$ cat src/rtl/dmi_req_buffer.sv
// dmi_req_buffer: N-entry circular buffer on the DMI request path.
// Ports:
//   clk_i, rst_ni                     clock, async active-low reset
//   flush_i                           sync clear of all held entries
//   dmi_req_i/_valid_i/_ready_o       upstream request handshake
//   dmi_req_o/_valid_o/_ready_i       downstream request handshake
//   usage_o, full_o, empty_o          fill level and status flags
// Option: define DMI_REQ_BUF_FALLTHROUGH_EN for zero-latency pass-through
// when the buffer is empty (adds a valid_i -> valid_o path).

package dm;
    typedef struct packed {
        logic [6:0]  addr;
        logic [1:0]  op;
        logic [31:0] data;
    } dmi_req_t;
endpackage

module dmi_req_buffer #(
    parameter int unsigned  DEPTH = 2,
    parameter type          T     = dm::dmi_req_t,
    localparam int unsigned CNT_W = $clog2(DEPTH + 1)
) (
    input  logic             clk_i,
    input  logic             rst_ni,
    input  logic             flush_i,
    input  T                 dmi_req_i,
    input  logic             dmi_req_valid_i,
    output logic             dmi_req_ready_o,
    output T                 dmi_req_o,
    output logic             dmi_req_valid_o,
    input  logic             dmi_req_ready_i,
    output logic [CNT_W-1:0] usage_o,
    output logic             full_o,
    output logic             empty_o
);

    // A one-entry buffer still needs a 1-bit pointer.
    localparam int unsigned      PTR_W    = (DEPTH > 1) ? $clog2(DEPTH) : 1;
    localparam logic [PTR_W-1:0] LAST_PTR = PTR_W'(DEPTH - 1);
    localparam logic [CNT_W-1:0] MAX_CNT  = CNT_W'(DEPTH);

    T                 mem [DEPTH];
    logic [PTR_W-1:0] wr_ptr;
    logic [PTR_W-1:0] rd_ptr;
    logic [CNT_W-1:0] count;
    logic             push;
    logic             pop;
    logic             empty;
    logic             full;

    // Explicit wrap so non-power-of-two depths work.
    function automatic logic [PTR_W-1:0] next_ptr(input logic [PTR_W-1:0] p);
        return (p == LAST_PTR) ? '0 : p + PTR_W'(1);
    endfunction

    assign empty   = (count == '0);
    assign full    = (count == MAX_CNT);
    assign usage_o = count;
    assign full_o  = full;
    assign empty_o = empty;

    // Ready depends only on registered state and flush, never on ready_i.
    assign dmi_req_ready_o = !full && !flush_i;

`ifdef DMI_REQ_BUF_FALLTHROUGH_EN
    logic bypass;

    // Empty buffer forwards the request straight through; it is only
    // stored when downstream does not take it in the same cycle.
    assign bypass          = empty && !flush_i
                             && dmi_req_valid_i && dmi_req_ready_i;
    assign dmi_req_valid_o = !flush_i && (!empty || dmi_req_valid_i);
    assign dmi_req_o       = empty ? dmi_req_i : mem[rd_ptr];
    assign push            = dmi_req_valid_i && dmi_req_ready_o && !bypass;
    assign pop             = !empty && !flush_i && dmi_req_ready_i;
`else
    assign dmi_req_valid_o = !empty && !flush_i;
    assign dmi_req_o       = mem[rd_ptr];
    assign push            = dmi_req_valid_i && dmi_req_ready_o;
    assign pop             = dmi_req_valid_o && dmi_req_ready_i;
`endif

    // Storage is deliberately not reset; only control state is.
    always_ff @(posedge clk_i) begin
        if (push) begin
            mem[wr_ptr] <= dmi_req_i;
        end
    end

    always_ff @(posedge clk_i or negedge rst_ni) begin
        if (!rst_ni) begin
            wr_ptr <= '0;
            rd_ptr <= '0;
            count  <= '0;
        end else if (flush_i) begin
            wr_ptr <= '0;
            rd_ptr <= '0;
            count  <= '0;
        end else begin
            if (push) begin
                wr_ptr <= next_ptr(wr_ptr);
            end
            if (pop) begin
                rd_ptr <= next_ptr(rd_ptr);
            end
            if (push && !pop) begin
                count <= count + CNT_W'(1);
            end else if (pop && !push) begin
                count <= count - CNT_W'(1);
            end
        end
    end

endmodule

$ cat config.mk
export PLATFORM = asap7
export DESIGN_NAME = dmi_req_buffer
export DESIGN_NICKNAME = d
export VERILOG_FILES = /design/src/rtl/dmi_req_buffer.sv
export SDC_FILE = /design/constraint.sdc
export NUM_CORES = 1
export LEC_CHECK = 0
export ABC_AREA = 1
export BUFFER_PORTS_ARGS = -buffer_cell BUFx2_ASAP7_75t_R
export CAP_MARGIN = 0
export CORE_ASPECT_RATIO = 0.75
export CORE_UTILIZATION = 50
export CORNER = TC
export DETAILED_ROUTE_END_ITERATION = 6
export HOLD_SLACK_MARGIN = 12.0
export MAX_ROUTING_LAYER = M5
export PLACE_DENSITY = 0.84
export SYNTH_ARGS = -nofsm -noshare
export SYNTH_HDL_FRONTEND = slang
export SYNTH_SLANG_ARGS = --single-unit
$ cat constraint.sdc
# times in ps, capacitances in fF
create_clock -name clk_i -period 607 [get_ports clk_i]
set_clock_uncertainty 15 [all_clocks]
set_input_delay 121.4 -clock clk_i [delete_from_list [all_inputs] [get_ports clk_i]]
set_output_delay 121.4 -clock clk_i [all_outputs]
set_load 3 [all_outputs]
### After elaboration in Yosys (flattened, before gate mapping)

Memory sizes are Yosys's and may differ from the RTL's.
Cells that the tools add are included.

| storage, ports and cells | value |
|---|---|
| flip-flop bits (word level) | 4 |
| bits in writable memories | 82 |
| input port bits | 46 |
| output and inout port bits | 47 |
| logic and storage cells | 35 |
| memories | 1 |

| operators by class | value |
|---|---|
| add/sub/neg operators | 4 |
| eq/ne operators | 1 |
| muxes and demuxes | 11 |
| reductions and logical operators | 15 |

Memory list:

| memory | words | width | read ports | clocked after memory_dff | wr ports | RTL line | RTL |
|---|---|---|---|---|---|---|---|
| mem | 2 | 41 | 1 | 0 | 1 | 43 | `T mem [DEPTH];` |

Operators with widths:

| operator | number |
|---|---|
| two-way mux 1 bit | 8 |
| logical AND 1 bit | 6 |
| two-way mux 2 bit | 3 |
| logical NOT 1 bit | 5 |
| nonzero test 2 bit | 2 |
| nonzero test 3 bit | 1 |
| adder 1 bit, second input constant | 2 |
| adder 2 x 1 -> 2 bit, second input constant | 1 |
| == test 2 bit, second input constant | 1 |
| logical NOT 2 bit | 1 |
| subtractor 2 x 1 -> 2 bit, second input constant | 1 |

### Longest topological paths before layout

Gate-level depths: netlist of the first run.

| depth | value |
|---|---|
| depth after elaboration | 9 |
| mapped depth | 8 |
| gate-level depth less buffers | 6 |

### Least setup slack after synthesis of the first run

No wires, ideal clock.

| timing | value |
|---|---|
| path type | input to register |
| start point | input flush_i |
| end point | memory mem[1][10] in the netlist's numbering |
| library setup time | 21.3 ps |
| arrival | 303.2 ps |
| data required time | 570.7 ps |
| slack | 267.4 ps |
| cell stages on the path | 7 |
| buffers on the path | 2 |
| path through | BUFx3 -> AOI21x1 -> NAND2x2 -> NOR2x2 -> BUFx12f -> NAND2x2 -> OAI21x1 |

| on the way | value |
|---|---|
| word-level cells in the longest chain between the ends | 5 |

Ends and longest elaborated chain:

| item | RTL line | RTL |
|---|---|---|
| from (decl) | 26 | `input logic flush_i,` |
| logical NOT 1 bit | 64 | `assign dmi_req_ready_o = !full && !flush_i;` |
| logical AND 1 bit | 64 |  |
| named net dmi_req_ready_o | 29 | `output logic dmi_req_ready_o,` |
| logical AND 1 bit | 80 | `assign push = dmi_req_valid_i && dmi_req_ready_o;` |
| two-way mux 1 bit | 86 | `if (push) begin` |
| two-way mux 1 bit (not written as such) | 87 | `mem[wr_ptr] <= dmi_req_i;` |
| to (decl) | 43 |  |

The timed path passes the listed nets, and every way through them passes these cells.

### Worst setup path after layout of the first run

| timing | value |
|---|---|
| start point | register count[1], in the netlist usage_o[1] |
| end point | memory mem[1][37] in the netlist's numbering |

| on the way | value |
|---|---|
| word-level cells in the longest chain between the ends | 6 |

Ends and longest elaborated chain:

| item | RTL line | RTL |
|---|---|---|
| from (decl) | 46 | `logic [CNT_W-1:0] count;` |
| from (signal assigned) | 108 | `count <= count + CNT_W'(1);` |
| from (signal assigned) | 110 | `count <= count - CNT_W'(1);` |
| == test 2 bit | 58 | `assign full = (count == MAX_CNT);` |
| logical NOT 1 bit | 64 |  |
| logical AND 1 bit | 64 |  |
| logical AND 1 bit | 80 |  |
| two-way mux 1 bit | 86 |  |
| two-way mux 1 bit (not written as such) | 87 |  |

Every way passes these cells.

==> metrics.cfg, run 1 <==
[timing]
rsz0062_at_grt=no
setup_tns_ps=0
setup_viol=0
relSlewSlack_pct=-7.359
hold_viol=0
worst_pin_slew_ps=343.5
fin_crit_sh_pct=70.54
finalCriticalPeriod_ps=428.2
fin_ws_ps=178.8
fmax_mhz=2335
slew_viol_final=32

[setup_path]
end_kind=register
startpoint_type=register
critPathKind=register to register
cp.required_ps=647
critPathArrivalTime_ps=468
crit_fanout=82

[cts]
numCtsBuffers=9
path_clk_slew_ps=26
cts_setup_buffers=0
clk_latency_ps=63
cts_tree=built
root_buffer=BUFx4
clock-sinks=86
clock_path_buffers=2
ctsResizeCount=0
cts.htree.levels=3
ctsHoldBuffers=0

[synth]
synth.avg_cell_area_um2=0.1504
synthesis.area_um2=60.01
synth-seq-cells=86
async_flop_share_pct=4.651
syn_inst=399
yosysUniqueCellTypes=23
synth-main-ff-cell=DFFHQNx1
ys_seq_area_share_pct=42.37
ys.warnings.count=1

[detailed_routing]
dr.first_iter.drc_count=31
vias=3596
routed_wl_um=964
wl_m4_um=78
vias_per_cell=6.479
wl_m3_um=462
drt-pass1-iter-count=4
m2Wirelength_um=373
drc=0
avgRoutedWirePerCell_um=1.737
ant_nets=0

[global_routing]
grt_pass1_wl_um=1651
grt_pass1_vias=3656
grt_use_m3_pct=14.34
grt_usage_pct=9.773
grt.busiest_layer=M2
grt_overflow_total=0
grt_max_degree=84
grt_use_m4_pct=3.217
m2_usage_pct=16.46

[die]
start_util_pct=51.96
ioPinCount=93
die-area_um2=168.3
rows=34
core_um2=115.5
die_h_um=11.49
fp.dieW_um=14.65

[cells_and_area]
diodes=0
fin_cells=555
area_delta_synth_final_pct=13.70
drive_above_1_share_pct=41.27
fin_nets=528

[status]
status=complete, but fails checks
violations=max-slew violations

[placed_design]
placed_cells=539
port_buffers=92
dp_hpwl_um=721.4
place_congestion=0.5996
dp_slack_ps=240.1

[power_and_ir_drop]
max-vdd-ir-drop_v=0.002653
power_density_nw_per_um2=12740
internal_power_uw=546.0
p_switching_uw=323.3
leakagePower_uw=0.05610
combPwrFrac_pct=41.9
switching_share_pct=37.19
power_frac_clock_pct=13.6
seqPwrFrac_pct=44.5

[flow_run]
cap_viol_max_count=0

[hold_path]
hold_class=input pin to asynchronous set/reset pin

==> final timing paths <==
check	start	to	slack (ps)	cells after the start
hold / removal	rst_ni	usage_o[0]$_DFFE_PN0P_	31	1
setup / recovery	usage_o[1]$_DFFE_PN0P_	mem[1][37]$_DFFE_PP_	179	7
min in group clk_i	mem[0][26]$_DFFE_PP_	mem[0][26]$_DFFE_PP_	35	1
max in group asynchronous	rst_ni	wr_ptr$_DFFE_PN0P_	530	1
hold reg to reg	mem[0][26]$_DFFE_PP_	mem[0][26]$_DFFE_PP_	35	1
setup reg to reg	usage_o[1]$_DFFE_PN0P_	mem[1][37]$_DFFE_PP_	179	7
==> cell usage after synthesis (2+ instances only) <==
| cell type | count | area [um2] |
|---|---|---|
| AND2x2 | 43 | 3.762 |
| BUFx3 | 10 | 0.8748 |
| AO21x1 | 2 | 0.1750 |
| OAI21x1 | 85 | 9.914 |
| NOR2x1 | 7 | 0.6124 |
| INVx1 | 6 | 0.2624 |
| DFFASRHQNx1 | 4 | 1.516 |
| BUFx4f | 3 | 0.3499 |
| BUFx12f | 5 | 1.312 |
| NOR3x1 | 2 | 0.3208 |
| NAND3x1 | 2 | 0.3208 |
| DFFHQNx1 | 82 | 23.91 |
| BUFx2 | 10 | 0.7290 |
| NAND2x2 | 40 | 5.832 |
| NAND2x1 | 48 | 4.199 |
| AOI21x1 | 43 | 5.016 |
==> metal layers <==
metal	vias to the layer above	part of all wire, %
M1	1462	-
M2	1918	39
M3	157	48
M4	59	8.1
M5	0	5.1
M6	0	0
M7	-	0
==> cell families (layout without fill, tap and decap cells) <==
logic type	Yosys count	in the layout	share of synthesized area [%]
xor gates and xnor gates	1	1	0.2672
other	1	4	0.07289
DFF	86	86	42.37
and+or+nand+nor	144	144	25.46
AOI/OAI and AO/OA	131	131	25.46
buffers and inverters	36	121	6.365
==> layout by cell type (no fill, tap or decap), types with 3 or more instances in the layout <==
cell         count
AND2x2          43
AOI21x1         43
BUFx10           3
BUFx2           94
BUFx3            4
BUFx4            9
DFFASRHQNx1      4
DFFHQNx1        82
INVx1            5
NAND2x1         48
NAND2x2         40
NOR2x1           7
OAI21x1         85
TIEHIx1          4
==> power by group through the flow <==
stage | registers [uW] | logic [uW] | clock network, uW
2_1_floorplan | 385 | 289 | 0
3_3_place_gp | 393 | 363 | 0
3_5_place_dp | 396 | 368 | 0
4_1_cts | 388 | 368 | 120
5_1_grt | 393 | 383 | 125
6_report | 387 | 364 | 118
==> registers in the layout (all words and copies together) (netlist names) <==
name,count
mem,82
usage_o,2
wr_ptr,1
rd_ptr,1
==> stage by stage <==
| step | hold slack [ps] | utilization, % | cell area, um2 | total power [uW] |
|---|---|---|---|---|
| floorplan | 34.11 | - | 60.14 | 674.1 |
| global placement | 35.10 | 57.26 | 66.13 | 756.2 |
| detailed placement | 35.57 | 57.26 | 66.13 | 763.8 |
| CTS | 29.09 | 59.08 | 68.23 | 876.2 |
| global route | 26.14 | 59.08 | 68.23 | 901.3 |
| finish | 31.24 | 59.08 | 68.23 | 869.3 |
==> layout make-up <==
type / count / area, um2
clock buffer: 15 / 2.027
clock inverter: 1 / 0.07290
fill: 568 / 47.27
inverter: 7 / 0.4228
multi-input combinational: 276 / 30.72
sequential: 86 / 25.43
tap: 68 / 1.983
tie: 4 / 0.1750
timing repair buffer: 98 / 7.407
==> worst max-delay path: stages, from the launching register on <==
cell,delay [ps]
DFFASRHQNx1,107
INVx8,18
AOI21x1,19
NAND2x2,31
NOR2x2,15
BUFx10,40
NAND2x2,49
OAI21x1,18
No activity file was read; power rests on OpenSTA's default activity.
==> run 2: changes to the inputs <==
==> constraint.sdc (replaced) <==
# times in ps, capacitances in fF
create_clock -name clk_i -period 415 [get_ports clk_i]
set_clock_uncertainty 15 [all_clocks]
set_input_delay 83 -clock clk_i [delete_from_list [all_inputs] [get_ports clk_i]]
set_output_delay 83 -clock clk_i [all_outputs]
set_load 3 [all_outputs]
==> run 2 against run 1 <==
  * The run now ends clean
  * Largest power group unchanged
  * Highest routed layer unchanged
  * Sequential power increased by 46%
  * Final area is 0.60% higher
  * Sequential share of layout area shrank 0.22 points
  * Critical path type is now register to output port
  * Critical path depth shrank 3
==> metrics.cfg, run 2 (synthesis gave the netlist of run 1 again) <==
[timing]
relSlewSlack_pct=49.61  ; +57 points
rsz0062_at_grt=no
hold_viol=0  ; unchanged
fin_crit_sh_pct=89.92
worst_pin_slew_ps=161.2  ; -182.3 ps
fmax_mhz=2680
slew_viol_final=0  ; -100%
finalCriticalPeriod_ps=373.2
setup_tns_ps=0  ; unchanged
fin_ws_ps=41.82  ; -137.0 ps
setup_viol=0  ; unchanged

[power_and_ir_drop]
power_density_nw_per_um2=18490  ; +45%
leakagePower_uw=0.05693  ; +1.5%
p_total_uw=1269  ; +46%
max-vdd-ir-drop_v=0.003643  ; +37%

[global_routing]
grt_pass1_vias=3643  ; -0.36%
grt_usage_pct=9.602  ; -0.17 points
grt_pass1_wl_um=1635  ; -0.97%
grt_overflow_total=0  ; unchanged
grt_max_degree=53  ; -37%

[hold_path]
hold_class=input pin to asynchronous set/reset pin

[setup_path]
startpoint_type=register
crit_fanout=43  ; -48%
slowest_stage=DFFASRHQNx1
cp_cell_sequence=BUFx3 > AND2x2 > AOI21x1 > BUFx2
end_kind=output port
critical_path_buf_inv_count=2  ; unchanged
r2r_cells=7  ; unchanged
slowest_delay_ps=68  ; -39 ps
cp.required_ps=317  ; -330 ps
cp_top_family=buffers and inverters
critPathKind=register to output port
critPathArrivalTime_ps=275  ; -193 ps
cp.depth=4  ; -3

[cts]
path_clk_slew_ps=27  ; about the same
clk_latency_ps=64  ; about the same
ctsResizeCount=0  ; unchanged
cts_tree=built
cts.htree.levels=3  ; unchanged
clock-sinks=86  ; unchanged
clock_path_buffers=2  ; unchanged
numCtsBuffers=9  ; unchanged
root_buffer=BUFx4

[cells_and_area]
diodes=0  ; unchanged
area_delta_synth_final_pct=14.38
drive_above_1_share_pct=41.63  ; +0.36 points
largest_register=mem
final_cell_mix=94 x BUFx2, 85 x OAI21x1, 82 x DFFHQNx1
final_cell_area_um2=68.64  ; +0.60%
fin_nets=531  ; +0.57%
final_common_cell=BUFx2
largest_reg_flops=82  ; unchanged

[detailed_routing]
routed_wl_um=961  ; -0.31%
ant_nets=0  ; unchanged
drt-pass1-iter-count=2  ; -2
dr.first_iter.drc_count=36  ; +16%
vias=3590  ; -0.17%
drc=0  ; unchanged
avgRoutedWirePerCell_um=1.722  ; -0.85%
vias_per_cell=6.434  ; -0.70%

[placed_design]
dp_hpwl_um=722.2  ; +0.11%
dp_slack_ps=99.29  ; -140.8 ps
port_buffers=92  ; unchanged
place_congestion=0.5716  ; -4.7%
dpl_cell_area_um2=66.46  ; +0.48%

[die]
ioPinCount=93  ; unchanged
rows=34  ; unchanged
core_um2=115.5  ; unchanged
fp.dieW_um=14.65  ; unchanged
die_h_um=11.49  ; unchanged
start_util_pct=51.96  ; unchanged
die-area_um2=168.3  ; unchanged

[flow_run]
cap_viol_max_count=0  ; unchanged

[status]
status=finished clean

run 2: cell types whose count changed in the layout (fill, tap and decap cells not counted):
cell / delta
INVx5: +1
BUFx3: -3
BUFx10: -1
BUFx6f: +4
BUFx4f: +1
INVx3: +1
run 2: worst register-to-register path: stages, from the launching register on:
cell	delay, ps
DFFASRHQNx1	105
INVx8	19
AOI21x1	21
NAND2x2	33
NOR2x2	19
BUFx10	37
NAND2x1	84
OAI21x1	17
run 2: report_power, final:
group | total, uW | switching, uW | internal [uW]
Sequential | 565 | 102 | 463
Combinational | 533 | 291 | 242
Clock | 171 | 85.7 | 85.3
Total | 1270 | 479 | 790
run 2: metal layers:
layer / global-route usage (%) / wire [um] / vias to the layer above
M7: - / 0 / -
M6: - / 0 / 0
M5: 2.537 / 50 / 0
M4: 3.194 / 78 / 61
M3: 14.34 / 460 / 169
M2: 16.04 / 372 / 1892
M1: - / - / 1468
run 2: worst paths after layout:
kind | slack, ps | start | endpoint
setup / recovery | 42 | rd_ptr$_DFFE_PN0P_ | dmi_req_o[15]
hold / removal | 24 | rst_ni | usage_o[0]$_DFFE_PN0P_
setup reg to reg | 59 | usage_o[1]$_DFFE_PN0P_ | mem[1][40]$_DFFE_PP_
hold reg to reg | 35 | mem[0][1]$_DFFE_PP_ | mem[0][1]$_DFFE_PP_
max in group asynchronous | 346 | rst_ni | rd_ptr$_DFFE_PN0P_
min in group clk_i | 25 | dmi_req_i[37] | mem[1][37]$_DFFE_PP_
run 2: what timing repair did:
item,CTS,global route
setup buffers,0,0
hold buffers,2,0
endpoints found under the hold margin,4,0
run 2: cell type report:
cell class              count  area, um2
multi-input cells         276      30.72
fillers                   541      46.86
inverters                   7     0.4228
clock buffers              13      1.793
flip-flops and latches     86      25.43
tie cells                   4     0.1750
clock inverters             3     0.2479
repair buffers            101      7.873
well taps                  68      1.983
run 2: stage by stage:
step / hold slack (ps) / utilization [%] / cells
after floorplan: 34.11 / - / 402
after detailed placement: 35.64 / 57.54 / 540
after global routing: 20.25 / 59.43 / 558
after global placement: 35.10 / 57.54 / 540
after CTS: 21.14 / 59.43 / 558
final: 23.56 / 59.43 / 558
==> run 3: changes to the inputs <==
--- a/config.mk
+++ b/config.mk
@@ -5,7 +5,6 @@
 export SDC_FILE = /design/constraint.sdc
 export NUM_CORES = 1
 export LEC_CHECK = 0
-export ABC_AREA = 1
 export BUFFER_PORTS_ARGS = -buffer_cell BUFx2_ASAP7_75t_R
 export CAP_MARGIN = 0
 export CORE_ASPECT_RATIO = 0.75
==> run 3 against run 2 <==
  * Count of clock-buffer cells in the layout did not move
  * Worst setup slack got worse by 27 ps
  * Sequential cell count did not move
  * Final area fell by 5.4%
  * Highest routed layer unchanged
  * Global-route usage rose by 1.4 points
  * First-iteration DRC count rose to 2.5 times the previous value
==> metrics.cfg, run 3 <==
[synth]
syn_inst=438  ; +9.8%
yosysUniqueCellTypes=23  ; unchanged
synth_fa_ha_area_share_pct=0  ; unchanged
synth-main-ff-cell=DFFHQNx1
yosys.area_share.xor_xnor_pct=0.2815  ; +0.014 points
synth.avg_cell_area_um2=0.1301  ; -14%
ys.warnings.count=1  ; unchanged
synth_top_area_cell=DFFHQNx1
yosys.area_share.simple_pct=14.89  ; -11 points
synthesis.area_um2=56.98  ; -5.1%
ys_top_cells_by_count=82 x DFFHQNx1, 45 x INVx1, 44 x NAND2x1, 44 x OA21x2
synth-seq-cells=86  ; unchanged
ys_seq_area_share_pct=44.63  ; +2.3 points
yosysMostFrequentCell=DFFHQNx1
synth.area.top_cells=DFFHQNx1 42%, AOI21x1 8.4%, OA21x2 7.9%
async_flop_share_pct=4.651  ; unchanged
synth-compound-area-share_pct=30.68  ; +5.2 points
synth_comb_area_leader=compound AO/OA/AOI/OAI gates
yosysTopAreaCellShare_pct=41.97  ; +2.1 points

[die]
fp.dieW_um=14.33  ; -2.2%
rows=33  ; -2.9%
ioPinCount=93  ; unchanged
die-area_um2=161.1  ; -4.3%
die_h_um=11.25  ; -2.1%
core_um2=109.2  ; -5.4%
start_util_pct=52.17  ; +0.21 points

[placed_design]
dp_slack_ps=97.42  ; -1.875 ps
dp_hpwl_um=716.1  ; -0.84%
port_buffers=92  ; unchanged
place_congestion=0.5951  ; +4.1%

[cells_and_area]
final_cell_mix=95 x BUFx2, 82 x DFFHQNx1, 44 x INVx1, 44 x NAND2x1, 44 x OA21x2
drive_above_1_share_pct=40.42  ; -1.2 points
area_delta_synth_final_pct=14.00
diodes=0  ; unchanged
fill_cells=570  ; +5.4%
final_common_cell=BUFx2
largest_register=mem
fin_nets=564  ; +6.2%
largest_reg_flops=82  ; unchanged

[setup_path]
critPathArrivalTime_ps=302  ; +27 ps
end_kind=output port
slowest_stage=DFFASRHQNx1
slowest_delay_ps=63  ; -5 ps
crit_fanout=83  ; +93%
critPathKind=register to output port
cp.required_ps=317  ; about the same
startpoint_type=register
cp_cell_sequence=BUFx6f > NAND2x1 > OA21x2 > BUFx2

[cts]
numCtsBuffers=9  ; unchanged
clock-sinks=86  ; unchanged
ctsHoldBuffers=2  ; unchanged
clk_latency_ps=63  ; about the same
ctsResizeCount=0  ; unchanged
clock_path_buffers=2  ; unchanged
cts.htree.levels=3  ; unchanged
cts_setup_buffers=0  ; unchanged
path_clk_slew_ps=24  ; -2 ps
root_buffer=BUFx4
cts_tree=built

[timing]
hold_viol=0  ; unchanged
setup_viol=0  ; unchanged
fin_crit_sh_pct=96.46  ; +6.5 points
slew_viol_final=0  ; unchanged
setup_tns_ps=0  ; unchanged
rsz0062_at_grt=no
fin_ws_ps=14.67  ; -27.15 ps
finalCriticalPeriod_ps=400.3  ; +27.15 ps
relSlewSlack_pct=47.31  ; -2.3 points
fmax_mhz=2498  ; -6.8%
worst_pin_slew_ps=168.6  ; +7.384 ps

[detailed_routing]
dr.first_iter.drc_count=91  ; +150%
drt-pass1-iter-count=4  ; +2
drc=0  ; unchanged
ant_nets=0  ; unchanged
avgRoutedWirePerCell_um=1.845  ; +7.1%
vias=4031  ; +12%
routed_wl_um=1085  ; +13%
vias_per_cell=6.855  ; +6.6%

[hold_path]
hold_class=input pin to register

[power_and_ir_drop]
leakagePower_uw=0.05193  ; -8.8%
max-vdd-ir-drop_v=0.002969  ; -19%
power_density_nw_per_um2=11550  ; -38%

[global_routing]
grt_usage_pct=11.03  ; +1.4 points
grt_max_degree=84  ; +58%
grt_pass1_wl_um=1797  ; +9.9%
grt_pass1_vias=3872  ; +6.3%
grt_overflow_total=0  ; unchanged

[status]
status=finished clean

[flow_run]
cap_viol_max_count=0  ; unchanged

-- run 3: cell count changes in the layout (fill, tap and decap cells not counted), moves of 39 or more --
cell,before,now
INVx1,5,44
OA21x2,0,44
OAI21x1,85,1
AND2x2,43,4
AO21x2,0,39
AND3x1,1,43
AO21x1,2,43
NAND2x2,40,0
-- run 3: power by group --
part           switching (uW)  leakage (uW)  total [uW]  internal, uW
Sequential               30.9        0.0194         358           327
Clock                    81.4       0.00193         144          62.8
Combinational             122        0.0306         248           126
-- run 3: cell families (layout without fill, tap and decap cells) --
kind of cell	Yosys count	after routing
AOI/OAI and AO/OA	171	171
xor gates and xnor gates	1	1
buffers and inverters	82	163
DFF	86	86
other	1	4
and+or+nand+nor	97	97
-- run 3: path summary, 6_finish.rpt --
path | startpoint | to | slack, ps | depth (start not counted)
worst max-delay path | rd_ptr$_DFFE_PN0P_ | dmi_req_o[33] | 15 | 4
worst min-delay path | flush_i | usage_o[0]$_DFFE_PN0P_ | 22 | 2
worst max register to register | usage_o[0]$_DFFE_PN0P_ | mem[1][20]$_DFFE_PP_ | 115 | 5
worst min register to register | mem[1][40]$_DFFE_PP_ | mem[1][40]$_DFFE_PP_ | 50 | 2
max in group asynchronous | rst_ni | usage_o[1]$_DFFE_PN0P_ | 346 | 3
min in group asynchronous | rst_ni | usage_o[0]$_DFFE_PN0P_ | 24 | 3
-- run 3: layer usage --
metal	wire length [um]	GRT usage, %
M5	40	2.471
M7	0	-
M2	444	19.55
M6	0	-
M4	114	3.609
M3	485	15.78
-- run 3: area by class of cell --
cell class | count | area, um2 | area share, %
tap | 66 | 1.925 | 2.963
clock inverter | 2 | 0.1750 | 0.2694
multi-input combinational | 269 | 26.13 | 40.22
sequential | 86 | 25.43 | 39.15
timing repair buffer | 101 | 7.582 | 11.67
inverter | 47 | 2.114 | 3.255
clock buffer | 13 | 1.429 | 2.200
tie | 4 | 0.1750 | 0.2694
-- run 3: through the flow --
stage               power [uW]  hold slack (ps)  std cells  cell area, um2  util, %
global placement         612.2            49.73        571           63.20    57.87
floorplan                562.9            46.84        441           57.11        -
global route             774.4            18.21        588           64.95    59.47
detailed placement       616.0            49.66        571           63.20    57.87
CTS                      752.8            19.93        588           64.95    59.47
finish                   749.9            21.67        588           64.95    59.47
-- run 3: worst max-delay path, delay by kind of cell, from the launching register on --
family | cells | cell delay [ps]
flip-flops | 1 | 63
buffers and inverters | 2 | 76
AND/OR/NAND/NOR | 1 | 38
AO/OA/AOI/OAI | 1 | 28
